`config.mk`:
```
export PLATFORM = asap7
export DESIGN_NAME = axi_stream_packetizer_flat
export DESIGN_NICKNAME = d
export VERILOG_FILES = /design/src/rtl/axi_stream_packetizer_if.sv /design/src/rtl/axi_stream_packetizer.sv /design/src/flat_wrapper.sv
export SDC_FILE = /design/constraint.sdc
export NUM_CORES = 1
export LEC_CHECK = 0
export BUFFER_PORTS_ARGS = -buffer_cell BUFx2_ASAP7_75t_R
export CELL_PAD_IN_SITES_DETAIL_PLACEMENT = 1
export CELL_PAD_IN_SITES_GLOBAL_PLACEMENT = 1
export CORE_ASPECT_RATIO = 1.75
export CORE_MARGIN = 1
export CORE_UTILIZATION = 39
export CORNER = BC
export DETAILED_ROUTE_END_ITERATION = 8
export PLACE_DENSITY = 0.92
export SLEW_MARGIN = 30
export SYNTH_ARGS = -nofsm -noshare
export SYNTH_HDL_FRONTEND = slang
export SYNTH_SLANG_ARGS = --single-unit
```
`constraint.sdc`:
```
# times in ps, capacitances in fF
create_clock -name i_clk -period 260 [get_ports i_clk]
set_input_delay 26 -clock i_clk [delete_from_list [all_inputs] [get_ports i_clk]]
set_output_delay 26 -clock i_clk [all_outputs]
set_load 2 [all_outputs]
```
`src/rtl/axi_stream_packetizer_if.sv`:
```
`default_nettype none
// +-----------------------------------------------------------------+
// | if_axi_stream : AXI-stream word bus with sop/eop/mod/ctl framing |
// | Rev 1.0                                                          |
// +-----------------------------------------------------------------+
interface if_axi_stream #(
  parameter int DAT_BYTS = 8,
  parameter int CTL_BITS = 8
);
  localparam int MOD_BITS = (DAT_BYTS == 1) ? 1 : $clog2(DAT_BYTS);

  logic                  val;
  logic                  rdy;
  logic                  sop;
  logic                  eop;
  logic                  err;
  logic [MOD_BITS-1:0]   mod;
  logic [CTL_BITS-1:0]   ctl;
  logic [DAT_BYTS*8-1:0] dat;

  modport source (output val, sop, eop, err, mod, ctl, dat, input rdy);
  modport sink   (input val, sop, eop, err, mod, ctl, dat, output rdy);
endinterface
`default_nettype wire

```
`src/rtl/axi_stream_packetizer.sv`:
```
`default_nettype none
// +-----------------------------------------------------------------+
// | axi_stream_packetizer : frames raw words into AXI-stream packets |
// | using a byte-length descriptor. Rev 1.0                          |
// +-----------------------------------------------------------------+
module axi_stream_packetizer #(
  parameter int DAT_BYTS = 8,
  parameter int CTL_BITS = 8,
  parameter int LEN_BITS = 16
) (
  input  logic                i_clk,
  input  logic                i_rst,
  input  logic                i_len_val,
  input  logic [LEN_BITS-1:0] i_len,
  input  logic [CTL_BITS-1:0] i_len_ctl,
  output logic                o_len_rdy,
  if_axi_stream.sink          i_axi,
  if_axi_stream.source        o_axi,
  output logic                o_zero_len
);

  localparam int MOD_BITS = (DAT_BYTS == 1) ? 1 : $clog2(DAT_BYTS);
  localparam logic [LEN_BITS-1:0] c_word_byts = LEN_BITS'(DAT_BYTS);

  typedef enum logic [0:0] {
    S_IDLE = 1'b0,
    S_DATA = 1'b1
  } state_t;

  state_t                r_state;
  logic [LEN_BITS-1:0]   r_rem;
  logic [CTL_BITS-1:0]   r_ctl;
  logic                  r_first;

  logic                  r_val;
  logic                  r_sop;
  logic                  r_eop;
  logic                  r_err;
  logic [MOD_BITS-1:0]   r_mod;
  logic [CTL_BITS-1:0]   r_out_ctl;
  logic [DAT_BYTS*8-1:0] r_dat;
  logic                  r_zero_len;

  logic                  w_len_rdy;
  logic                  w_in_rdy;
  logic                  w_in_hs;
  logic                  w_last;
  logic [MOD_BITS-1:0]   w_last_mod;
  logic                  w_unused;

  assign w_len_rdy = (r_state == S_IDLE) && !i_rst;
  assign w_in_rdy  = (r_state == S_DATA) && (!r_val || o_axi.rdy);
  assign w_in_hs   = i_axi.val && w_in_rdy;
  assign w_last    = (r_rem <= c_word_byts);

  // Framing fields of the raw stream carry no meaning here.
  assign w_unused = ^{i_axi.sop, i_axi.eop, i_axi.mod, i_axi.ctl};

  generate
    if (DAT_BYTS == 1) begin : g_mod_byte
      assign w_last_mod = 1'b0;
    end else begin : g_mod_word
      assign w_last_mod = r_rem[MOD_BITS-1:0];
    end
  endgenerate

  always_ff @(posedge i_clk) begin
    if (i_rst) begin
      r_state    <= S_IDLE;
      r_rem      <= '0;
      r_ctl      <= '0;
      r_first    <= 1'b0;
      r_val      <= 1'b0;
      r_sop      <= 1'b0;
      r_eop      <= 1'b0;
      r_err      <= 1'b0;
      r_mod      <= '0;
      r_out_ctl  <= '0;
      r_dat      <= '0;
      r_zero_len <= 1'b0;
    end else begin
      r_zero_len <= 1'b0;
      if (o_axi.rdy) begin
        r_val <= 1'b0;
      end
      case (r_state)
        S_IDLE: begin
          if (i_len_val) begin
            if (i_len != '0) begin
              r_rem   <= i_len;
              r_ctl   <= i_len_ctl;
              r_first <= 1'b1;
              r_state <= S_DATA;
            end else begin
              r_zero_len <= 1'b1;
            end
          end
        end
        S_DATA: begin
          // A load only happens when the output slot is free or draining,
          // so held fields never change under a stall.
          if (w_in_hs) begin
            r_val     <= 1'b1;
            r_dat     <= i_axi.dat;
            r_err     <= i_axi.err;
            r_sop     <= r_first;
            r_out_ctl <= r_ctl;
            r_first   <= 1'b0;
            if (w_last) begin
              r_eop   <= 1'b1;
              r_mod   <= w_last_mod;
              r_state <= S_IDLE;
            end else begin
              r_eop   <= 1'b0;
              r_mod   <= '0;
              r_rem   <= r_rem - c_word_byts;
            end
          end
        end
        default: r_state <= S_IDLE;
      endcase
    end
  end

  assign o_len_rdy  = w_len_rdy;
  assign o_zero_len = r_zero_len;
  assign i_axi.rdy  = w_in_rdy;
  assign o_axi.val  = r_val;
  assign o_axi.sop  = r_sop;
  assign o_axi.eop  = r_eop;
  assign o_axi.err  = r_err;
  assign o_axi.mod  = r_mod;
  assign o_axi.ctl  = r_out_ctl;
  assign o_axi.dat  = r_dat;

endmodule
`default_nettype wire

```
`src/flat_wrapper.sv`:
```
// flat-port wrapper written by rule: the top's interface ports become plain ports
module axi_stream_packetizer_flat 
#(
  parameter int DAT_BYTS = 8,
  parameter int CTL_BITS = 8,
  parameter int LEN_BITS = 16
)
  (i_clk, i_rst, i_len_val, i_len, i_len_ctl, o_len_rdy, o_zero_len, i_axi_val, i_axi_sop, i_axi_eop, i_axi_err, i_axi_mod, i_axi_ctl, i_axi_dat, i_axi_rdy, o_axi_val, o_axi_sop, o_axi_eop, o_axi_err, o_axi_mod, o_axi_ctl, o_axi_dat, o_axi_rdy);
  if_axi_stream #(.DAT_BYTS(DAT_BYTS), .CTL_BITS(CTL_BITS)) i_axi_i ();
  if_axi_stream #(.DAT_BYTS(DAT_BYTS), .CTL_BITS(CTL_BITS)) o_axi_i ();
  input  logic i_clk;
  input  logic i_rst;
  input  logic i_len_val;
  input  logic [LEN_BITS-1:0] i_len;
  input  logic [CTL_BITS-1:0] i_len_ctl;
  output logic o_len_rdy;
  output logic o_zero_len;
  input wire logic [$bits(i_axi_i.val)-1:0] i_axi_val;
  input wire logic [$bits(i_axi_i.sop)-1:0] i_axi_sop;
  input wire logic [$bits(i_axi_i.eop)-1:0] i_axi_eop;
  input wire logic [$bits(i_axi_i.err)-1:0] i_axi_err;
  input wire logic [$bits(i_axi_i.mod)-1:0] i_axi_mod;
  input wire logic [$bits(i_axi_i.ctl)-1:0] i_axi_ctl;
  input wire logic [$bits(i_axi_i.dat)-1:0] i_axi_dat;
  output wire logic [$bits(i_axi_i.rdy)-1:0] i_axi_rdy;
  output wire logic [$bits(o_axi_i.val)-1:0] o_axi_val;
  output wire logic [$bits(o_axi_i.sop)-1:0] o_axi_sop;
  output wire logic [$bits(o_axi_i.eop)-1:0] o_axi_eop;
  output wire logic [$bits(o_axi_i.err)-1:0] o_axi_err;
  output wire logic [$bits(o_axi_i.mod)-1:0] o_axi_mod;
  output wire logic [$bits(o_axi_i.ctl)-1:0] o_axi_ctl;
  output wire logic [$bits(o_axi_i.dat)-1:0] o_axi_dat;
  input wire logic [$bits(o_axi_i.rdy)-1:0] o_axi_rdy;
  assign i_axi_i.val = i_axi_val;
  assign i_axi_i.sop = i_axi_sop;
  assign i_axi_i.eop = i_axi_eop;
  assign i_axi_i.err = i_axi_err;
  assign i_axi_i.mod = i_axi_mod;
  assign i_axi_i.ctl = i_axi_ctl;
  assign i_axi_i.dat = i_axi_dat;
  assign i_axi_rdy = i_axi_i.rdy;
  assign o_axi_val = o_axi_i.val;
  assign o_axi_sop = o_axi_i.sop;
  assign o_axi_eop = o_axi_i.eop;
  assign o_axi_err = o_axi_i.err;
  assign o_axi_mod = o_axi_i.mod;
  assign o_axi_ctl = o_axi_i.ctl;
  assign o_axi_dat = o_axi_i.dat;
  assign o_axi_i.rdy = o_axi_rdy;
  axi_stream_packetizer #(.DAT_BYTS(DAT_BYTS), .CTL_BITS(CTL_BITS), .LEN_BITS(LEN_BITS)) u_core (.i_clk(i_clk), .i_rst(i_rst), .i_len_val(i_len_val), .i_len(i_len), .i_len_ctl(i_len_ctl), .o_len_rdy(o_len_rdy), .i_axi(i_axi_i), .o_axi(o_axi_i), .o_zero_len(o_zero_len));
endmodule
```
==> summary.md, run 1 <==
| Metric | Value |
|---|---|
| Status | `finished clean` |
| Critical path's top delay family | `simple AND/OR/NAND/NOR gates` |
| Simple-Gate Fraction of Synth Area | `21.5%` |
| Final setup vio count | `0` |
| # rows | `65` |
| CP Capture Type | `register` |
| Largest family of logic cells by synthesized area | `compound AO/OA/AOI/OAI gates` |
| Clock root buffer | `BUFx4` |
| Core Util, Final | `between 50% and 60%` |
| Number of I/O port buffers | `175` |
| TritonRoute pass-1 iters | `3` |
| Syn_area_per_cell | `between 0.1 and 0.15 um2` |
| Ports | `189` |
| Reg-to-reg slack, setup | `23 ps` |
| DP Wirelength | `1400 um` |
| Worst path depth | `4` |
| Worst slew pin tran | `84.8 ps` |
| Ratio of cells with drive above 1 in the final layout | `a little under three fifths` |
| Vias in the first global route | `5,703` |
| Final nets | `826` |
| Yosys warning total | `1` |
| Synth async-reset ratio | `0%` |
| Largest net degree at the start of global routing | `41` |
| Ant diodes | `0` |
| CP cell instances | `AND5x1, AND5x1, AO21x1, AO211x2` |
| Critical path class | `register to register` |
| Critical path buffers and inverters | `0` |
| MaxCap Viol Count | `0` |
| Core area | `177 um2` |
| Setup ws final | `22.9 ps` |
| Crit path from | `u_core.r_rem[11]` |
| Routed WL per cell | `2.16 um` |
| H-tree levels | `3` |
| Crit path required time | `303 ps` |
| Slowest-stage cell, CP | `DFFHQNx1` |
| Worst Hold Class | `input pin to register` |
| DR iter-0 viols | `117` |
| DP Cell Count | `818` |
| Vias | `5,643` |
| Post-synthesis sequential area ratio | `43.9%` |
| Worst r2r path cells | `4` |
| Height of the die | `19.8 um` |
| R2R Path Start | `u_core.r_rem[11]` |
| Chip width | `12.2 um` |
| FILL cells | `~1,200` |
| Routed WL | `1840 um` |
| Xor/xnor cell area share of the yosys netlist | `less than 1%` |
| Clk_skew | `~4.7 ps` |
| Mapped cell area | `70.4 um2` |
| Syn Inst Count | `540` |
| Synthesized-area fraction occupied by adder cells | `0%` |
| First-pass GRT wire length | `2840 um` |
| RSZ-0062 raised after global routing | `false` |
| Area Growth Syn to Fin | `26.1%` |
| Worst setup SP type | `register` |
| Static Leak | `56.8 nW` |
| Clk sinks | `106` |
| Pre-CTS WS | `25.8 ps` |
| Power density over the cells | `between 15,000 and 20,000 nW/um2` |
| Number of buffers created by CTS | `9` |
| Final min period | `237 ps` |
| Fin. max-slew vios | `0` |
| Cells resized by post-CTS repair | `0` |
| Max Root-Sink Buffers | `2` |
| Placer Congestion | `0.540` |
| Critical Path End | `u_core.r_rem[4]` |
| Post-synthesis compound-gate area fraction | `24.4%` |
| Clock slew at reported path FFs | `26 ps` |
| Worst-case vdd ir drop | `~0.007 V` |
| Fin crit share | `around nine tenths` |
| CP dominant cell by count | `AND5x1` |
| Reg-to-reg endpoint | `u_core.r_rem[4]` |
| Slew Limit Headroom | `roughly 74%` |
| Hold Fails Final Rpt | `0` |
| Max FO, Critical Path | `10` |
| Routed vias/inst | `6.61` |
| Initial core utilization | `around two fifths` |
| Skew-Pair Late Insertion Delay | `51 ps` |
| Final TNS setup | `0 ps` |
| CP arrival | `280 ps` |
| Netlist cell types | `30` |
| Remaining antenna violation count | `0` |
| CTS tree | `done` |
| Total gr overflow | `0` |
| Max Freq | `roughly 4200 MHz` |
| Non-filler cells, final | `854` |
| Mapped Nets | `~650` |
| Overall routing resource usage | `9.23%` |
| CP peak stage delay | `approximately 54 ps` |
| DRC | `0` |
| Main synth FF type | `DFFHQNx1` |
| Die Area | `240 um2` |
| Synth Register Bits | `106` |
-- how the worst min path moves through the flow --
stage               startpoint                end  depth (start not counted)
global placement     i_len_val  u_core.o_zero_len                          2
global route         i_len[15]   u_core.r_rem[15]                          4
finish               i_len[15]   u_core.r_rem[15]                          4
CTS                  i_len[15]   u_core.r_rem[15]                          4
floorplan            i_len_val  u_core.o_zero_len                          1
detailed placement   i_len_val  u_core.o_zero_len                          2
-- final cells by class --
class / count / area, um2 / area share, %
repair buffers: 208 / 15.5 / 17.4
clock inverters: 1 / 0.117 / 0.131
well taps: 130 / 3.79 / 4.27
clock buffers: 15 / 2.01 / 2.27
multi-input cells: 303 / 32.5 / 36.6
flip-flops and latches: 106 / 30.9 / 34.8
inverters: 91 / 3.99 / 4.50
-- worst reg2reg max path, stage by stage (launching register included) --
cell	delay (ps)
DFFHQNx1	54
AND5x1	47
AND5x1	44
AO21x1	47
AO211x2	38
-- per-stage QoR --
stage / power, mW / hold slack [ps] / cell area [um2]
after floorplan: 0.961 / 25.5 / 70.4
after detailed placement: 1.05 / 39.6 / 85.2
after CTS: 1.44 / 0.454 / 88.7
after global placement: 1.04 / 40.0 / 85.2
after global routing: 1.48 / 0.166 / 88.7
final: 1.44 / 0.835 / 88.7
-- Yosys cell counts (all sizes together) (3+ instances only) --
library cell	count	area, um2
OR3	8	0.700
AND2	12	1.05
NAND3	3	0.481
AOI21	7	0.816
AO211	5	1.17
OA211	93	10.8
AND4	8	0.816
OR5	3	0.350
DFFHQN	106	30.9
BUF	40	3.03
AND5	3	0.350
INV	91	3.98
NAND2	28	2.45
OA21	5	0.510
OR2	68	5.95
AOI211	8	1.40
OR4	6	0.612
NOR2	13	1.14
AO21	10	0.875
AND3	12	1.05
-- flip-flops by register name, summed over array words and instances, names as in the netlist --
name               count
u_core.o_axi.err       1
u_core.r_rem          16
u_core.o_axi.ctl       8
u_core.r_first         1
u_core.r_ctl           8
u_core.o_axi.dat      64
u_core.o_axi.eop       1
u_core.o_axi.val       1
u_core.o_zero_len      1
u_core.r_state         1
u_core.o_axi.mod       3
u_core.o_axi.sop       1
-- power by group --
part	leakage [nW]	switching, mW	internal [mW]
combinational	37.8	0.167	0.166
sequential	17.3	0.0277	0.674
clock	1.77	0.208	0.196
-- cells in the final DEF, fill, tap and decap left out, types with 2 or more instances in the layout --
cell and instances:
AND2x2 12, DFFHQNx1 106, AOI21x1 7, INVx1 90, BUFx4 9, OA211x2 93
AO221x1 2, AND5x1 3, AO211x2 5, BUFx6f 2, AO21x1 10, OR4x1 6
NOR2x1 13, OR3x1 7, OA21x2 5, BUFx2 196, OR5x1 3, AOI211x1 8
OR2x2 68, BUFx3 11, AO31x2 2, NAND2x1 28, NAND3x1 3, OAI21x1 2
AND4x1 8, BUFx4f 3, AND3x1 12
-- routing by layer --
layer / wire length, um / share of wire (%) / up-vias / track usage (%)
M1: - / - / 2173 / -
M2: 581 / 32 / 3000 / 16.5
M3: 988 / 54 / 349 / 21.3
M4: 131 / 7.1 / 121 / 2.39
M5: 140 / 7.6 / 0 / 4.26
M6: 0 / 0 / 0 / 0
M7: 0 / 0 / - / 0
-- cells by family (layout without fill, tap and decap cells) --
family	Yosys count	after routing
flops	106	106
buf+inv	131	315
compound gates	137	137
xor+xnor	1	1
simple gates	165	165
-- repair_timing --
action | in CTS | in global routing
hold endpoints to repair | 19 | 0
setup buffers | 0 | 0
hold buffers | 20 | 0
Power figures use the tool's default switching activity.
==> run 2, diff against run 1 <==
Settings changed: BUFFER_PORTS_ARGS -buffer_cell BUFx2_ASAP7_75t_R to unset, CORE_UTILIZATION 39 to 48, DONT_BUFFER_PORTS set to 1, REMOVE_ABC_BUFFERS set to 1.
==> summary.md, run 2 (synthesized netlist as in run 1, its figures left out) <==
| Metric | Value |
|---|---|
| CP peak stage delay | `55 ps` |
| Final setup vio count | `0` |
| Overall routing resource usage | `11.1%` |
| Worst r2r path cells | `4` |
| Final min period | `238 ps` |
| CTS tree | `done` |
| Routed WL | `1850 um` |
| Worst Hold Class | `input pin to register` |
| WHS | `2.38 ps` |
| Final nets | `~740` |
| Worst slew pin tran | `103 ps` |
| Reg-to-reg slack, setup | `22 ps` |
| Hold depth | `4` |
| Initial core utilization | `roughly half` |
| DRC | `0` |
| Ratio of cells with drive above 1 in the final layout | `51.0%` |
| M3 routed WL | `1010 um` |
| Routed vias/inst | `between 7 and 8` |
| Vias in the first global route | `5,468` |
| Max Root-Sink Buffers | `2` |
| Critical path's top delay family | `simple AND/OR/NAND/NOR gates` |
| CP Capture Type | `register` |
| Top layer in use | `M5` |
| Cells resized by post-CTS repair | `0` |
| Placer Congestion | `approximately 0.56` |
| TritonRoute pass-1 iters | `4` |
| M2 WL | `525 um` |
| Worst setup SP type | `register` |
| Hold Fails Final Rpt | `0` |
| Die Area | `201 um2` |
| Slowest-stage cell, CP | `DFFHQNx1` |
| Static Leak | `roughly 52 nW` |
| # rows | `59` |
| Crit path required time | `303 ps` |
| Clock root buffer | `BUFx4` |
| Clk sinks | `106` |
| Power density over the cells | `16,700 nW/um2` |
| Largest register FFs | `64` |
| Reg-to-reg endpoint | `u_core.r_rem[5]` |
| First-pass GRT wire length | `2810 um` |
| Max Freq | `between 4000 and 5000 MHz` |
| Area Growth Syn to Fin | `16.5%` |
| Routed WL per cell | `around 2.5 um` |
| Most frequent cells in the layout | `107 x BUFx2, 106 x DFFHQNx1, 93 x OA211x2` |
| Fin crit share | `91.5%` |
| Placed cell area | `72.0 um2` |
| Ports | `189` |
| R2R Path Start | `u_core.r_rem[11]` |
| Most common cell after layout, fill and taps aside | `BUFx2` |
| Number of I/O port buffers | `0` |
| DR iter-0 viols | `143` |
| HP Start | `i_len[15]` |
| Core area | `about 150 um2` |
| Worst path depth | `4` |
| Vias | `5,418` |
| Largest net degree at the start of global routing | `50` |
| RSZ-0062 raised after global routing | `false` |
| CP arrival | `281 ps` |
| M4 Wirelength | `approximately 170 um` |
| Ant diodes | `0` |
| Fin. max-slew vios | `0` |
| CP cell instances | `AND5x1, AND5x1, AO21x1, AO211x2` |
| Number of buffers created by CTS | `9` |
| Remaining antenna violation count | `0` |
| Chip width | `approximately 11 um` |
| Clk_skew | `~4.2 ps` |
| Skew-Pair Late Insertion Delay | `51 ps` |
| Height of the die | `18.0 um` |
| Critical path class | `register to register` |
| MaxCap Viol Count | `0` |
| DP Wirelength | `1220 um` |
| Total gr overflow | `0` |
| H-tree levels | `3` |
| Critical path buffers and inverters | `0` |
| CP dominant cell by count | `AND5x1` |
| Status | `finished clean` |
| WHS Endpoint | `u_core.r_rem[15]` |
| Fin area | `82.0 um2` |
| Clock slew at reported path FFs | `approximately 24 ps` |
| Slew Limit Headroom | `between 60% and 70%` |
| Worst-case vdd ir drop | `0.00430 V` |
| Max FO, Critical Path | `10` |
==> run 2: cell count changes in the layout (fill, tap and decap cells not counted), sizes merged <==
| cell | change |
|---|---|
| BUF | -94 |
| CKINVDC | +2 |
| INV | +3 |
==> run 2: stage by stage <==
step	utilization, %	cells	TNS, ps	setup slack, ps	total power [mW]
global placement	49.5	630	0	29.4	0.973
global route	56.4	753	0	19.0	1.40
finish	56.4	753	0	22.1	1.37
floorplan	-	500	-5028	-76.8	0.952
CTS	56.4	753	0	25.5	1.37
detailed placement	49.5	630	0	26.3	0.980
==> run 2: repair_timing <==
action | 4_1_cts | 5_1_grt
setup endpoints to repair | 0 | 0
hold buffers | 107 | 0
setup buffers | 0 | 0
hold endpoints to repair | 95 | 0
==> run 2: power breakdown <==
| group | internal [mW] | switching, mW | total [mW] |
|---|---|---|---|
| combinational | 0.142 | 0.159 | 0.301 |
| clock | 0.132 | 0.233 | 0.365 |
| sequential | 0.674 | 0.0287 | 0.703 |
| total | 0.947 | 0.421 | 1.37 |
==> run 2: worst max-delay path by stage <==
stage	slack, ps	to	from
final	22	u_core.r_rem[5]	u_core.r_rem[11]
after global routing	19	u_core.r_rem[4]	u_core.r_rem[11]
after CTS	25	u_core.r_rem[5]	u_core.r_rem[11]
after detailed placement	26	u_core.r_rem[5]	u_core.r_rem[11]
after global placement	29	u_core.r_rem[4]	u_core.r_rem[11]
after floorplan	-77	u_core.r_rem[14]	u_core.r_state
==> run 2: worst reg2reg max path: stages (launching register included) <==
cell	delay (ps)
DFFHQNx1	55
AND5x1	46
AND5x1	43
AO21x1	49
AO211x2	38
==> run 2: final cells by class <==
class                           count  area [um2]
Fill cell                        1032        63.4
Tap cell                          118        3.44
Sequential cell                   106        30.9
Multi-Input combinational cell    303        32.5
Timing Repair Buffer              119        8.97
Clock buffer                       10        1.15
Clock inverter                      6        1.08
Inverter                           91        3.99
==> run 2: routing by layer <==
layer / global-route usage [%] / up-vias
M7: 0 / -
M6: 0 / 0
M5: 5.10 / 0
M4: 2.93 / 148
M3: 26.4 / 410
M2: 18.9 / 2865
M1: - / 1995
==> run 3, diff against run 2 <==
Clock period 260 ps to 270 ps, I/O delays scaled along.
==> summary.md, run 3 (synthesized netlist as in run 1, its figures left out) <==
| Metric | Value |
|---|---|
| Largest register FFs | `64` |
| Worst r2r path cells | `4` |
| Skew-Pair Late Insertion Delay | `51 ps` |
| Max FO, Critical Path | `10` |
| DR iter-0 viols | `171` |
| Hold depth | `3` |
| Vias in the first global route | `5,398` |
| Final nets | `735` |
| Initial core utilization | `48.4%` |
| Ratio of cells with drive above 1 in the final layout | `50.9%` |
| Chip width | `11.2 um` |
| Die Area | `201 um2` |
| Remaining antenna violation count | `0` |
| Ant diodes | `0` |
| Overall routing resource usage | `11.0%` |
| Final TNS setup | `0 ps` |
| DRC | `0` |
| M4 GRT Util | `3.42%` |
| Reg-to-reg endpoint | `u_core.r_rem[14]` |
| Cells resized by post-CTS repair | `0` |
| Height of the die | `18.0 um` |
| Vias | `5,324` |
| Placer Congestion | `approximately 0.55` |
| WHS Endpoint | `u_core.r_rem[12]` |
| Most common cell after layout, fill and taps aside | `BUFx2` |
| Most frequent cells in the layout | `109 x BUFx2, 106 x DFFHQNx1, 93 x OA211x2` |
| Max Root-Sink Buffers | `2` |
| Area Growth Syn to Fin | `16.0%` |
| Clk_skew | `4.87 ps` |
| Core area | `between 100 and 150 um2` |
| CP Capture Type | `register` |
| R2R Path Start | `u_core.r_rem[11]` |
| Total gr overflow | `0` |
| Clock slew at reported path FFs | `24 ps` |
| CP arrival | `between 200 and 300 ps` |
| Fin. max-slew vios | `0` |
| M4 Wirelength | `165 um` |
| Worst Hold Class | `input pin to register` |
| Static Leak | `51.3 nW` |
| DP Wirelength | `1180 um` |
| Power density over the cells | `15,900 nW/um2` |
| Final min period | `238 ps` |
| First-pass GRT wire length | `2780 um` |
| Busiest grt layer | `M3` |
| TritonRoute pass-1 iters | `4` |
| H-tree levels | `3` |
| Routed WL per cell | `~2.4 um` |
| Ports | `189` |
| Reg-to-reg slack, setup | `32 ps` |
| Hold Fails Final Rpt | `0` |
| Worst slew pin tran | `175 ps` |
| Number of buffers created by CTS | `9` |
| Max Freq | `4200 MHz` |
| Status | `finished clean` |
| M2 WL | `536 um` |
| Largest net degree at the start of global routing | `77` |
| DP Cell Count | `628` |
| Critical path class | `register to register` |
| Clk sinks | `approximately 110` |
| M2 GRT Util | `18.6%` |
| Slew Limit Headroom | `45.5%` |
| Clock root buffer | `BUFx4` |
| Worst-case vdd ir drop | `0.00547 V` |
| Final setup vio count | `0` |
| M3 routed WL | `roughly 960 um` |
| MaxCap Viol Count | `0` |
| Non-filler cells, final | `751` |
| CTS tree | `done` |
| Routed WL | `1830 um` |
| RSZ-0062 raised after global routing | `false` |
| Worst setup SP type | `register` |
| Crit path required time | `between 300 and 400 ps` |
| M3 track utilization from global routing | `25.1%` |
| # rows | `59` |
| Fin crit share | `88.2%` |
| Number of I/O port buffers | `0` |
| Routed vias/inst | `7.09` |
| HP Start | `i_len[12]` |
run 3: cell count changes in the layout (fill, tap and decap cells not counted):
| cell | before | now |
|---|---|---|
| INVx8 | 1 | 0 |
| BUFx2 | 107 | 109 |
| INVx5 | 1 | 2 |
| BUFx12 | 1 | 0 |
| BUFx3 | 10 | 8 |
| CKINVDCx5p33 | 2 | 1 |
| INVx3 | 1 | 0 |
| CKINVDCx6p67 | 0 | 1 |
run 3: report_power, final:
| group | internal, mW | switching, mW |
|---|---|---|
| clock | 0.108 | 0.221 |
| sequential | 0.649 | 0.0288 |
| combinational | 0.137 | 0.152 |
run 3: worst max-delay path by stage:
| stage | start | to | cells after the start |
|---|---|---|---|
| floorplan | u_core.r_state | u_core.r_rem[14] | 4 |
| global placement | u_core.r_rem[11] | u_core.r_rem[9] | 4 |
| detailed placement | u_core.r_rem[11] | u_core.r_rem[14] | 4 |
| CTS | u_core.r_rem[11] | u_core.r_rem[4] | 4 |
| global route | u_core.r_rem[11] | u_core.r_rem[14] | 4 |
| finish | u_core.r_rem[11] | u_core.r_rem[14] | 4 |
run 3: worst max-delay path: stages (launching register included):
cell,delay (ps)
DFFHQNx1,54
AND5x1,47
AND5x1,42
AO21x1,47
AO211x2,37
run 3: layout make-up:
cell class,instances,area (um2)
fill,1028,63.7
clock inverter,5,0.991
timing repair buffer,117,8.79
sequential,106,30.9
inverter,91,3.99
tap,118,3.44
clock buffer,11,1.06
multi-input combinational,303,32.5
run 3: timing repair:
item,in CTS,in global routing
hold buffers,105,2
endpoints found under the hold margin,93,2
setup buffers,0,0
run 3: per-layer routing:
layer | vias to the layer above | share of wire (%)
M1 | 1991 | -
M5 | 0 | 9.0
M6 | 0 | 0
M3 | 384 | 53
M4 | 143 | 9.0
M2 | 2806 | 29
M7 | - | 0
run 3: metrics by stage:
| step | hold WS, ps | instance area [um2] | utilization [%] | worst slack [ps] | power [mW] |
|---|---|---|---|---|---|
| 3_3_place_gp | 24.5 | 71.8 | 49.4 | 38.5 | 0.937 |
| 4_1_cts | 0.0559 | 81.5 | 56.1 | 35.5 | 1.29 |
| 5_1_grt | 0.553 | 81.6 | 56.2 | 27.5 | 1.33 |
| 2_1_floorplan | 21.7 | 67.3 | - | -66.8 | 0.917 |
| 6_report | 4.03 | 81.6 | 56.2 | 31.8 | 1.30 |
| 3_5_place_dp | 24.1 | 71.8 | 49.4 | 33.8 | 0.945 |
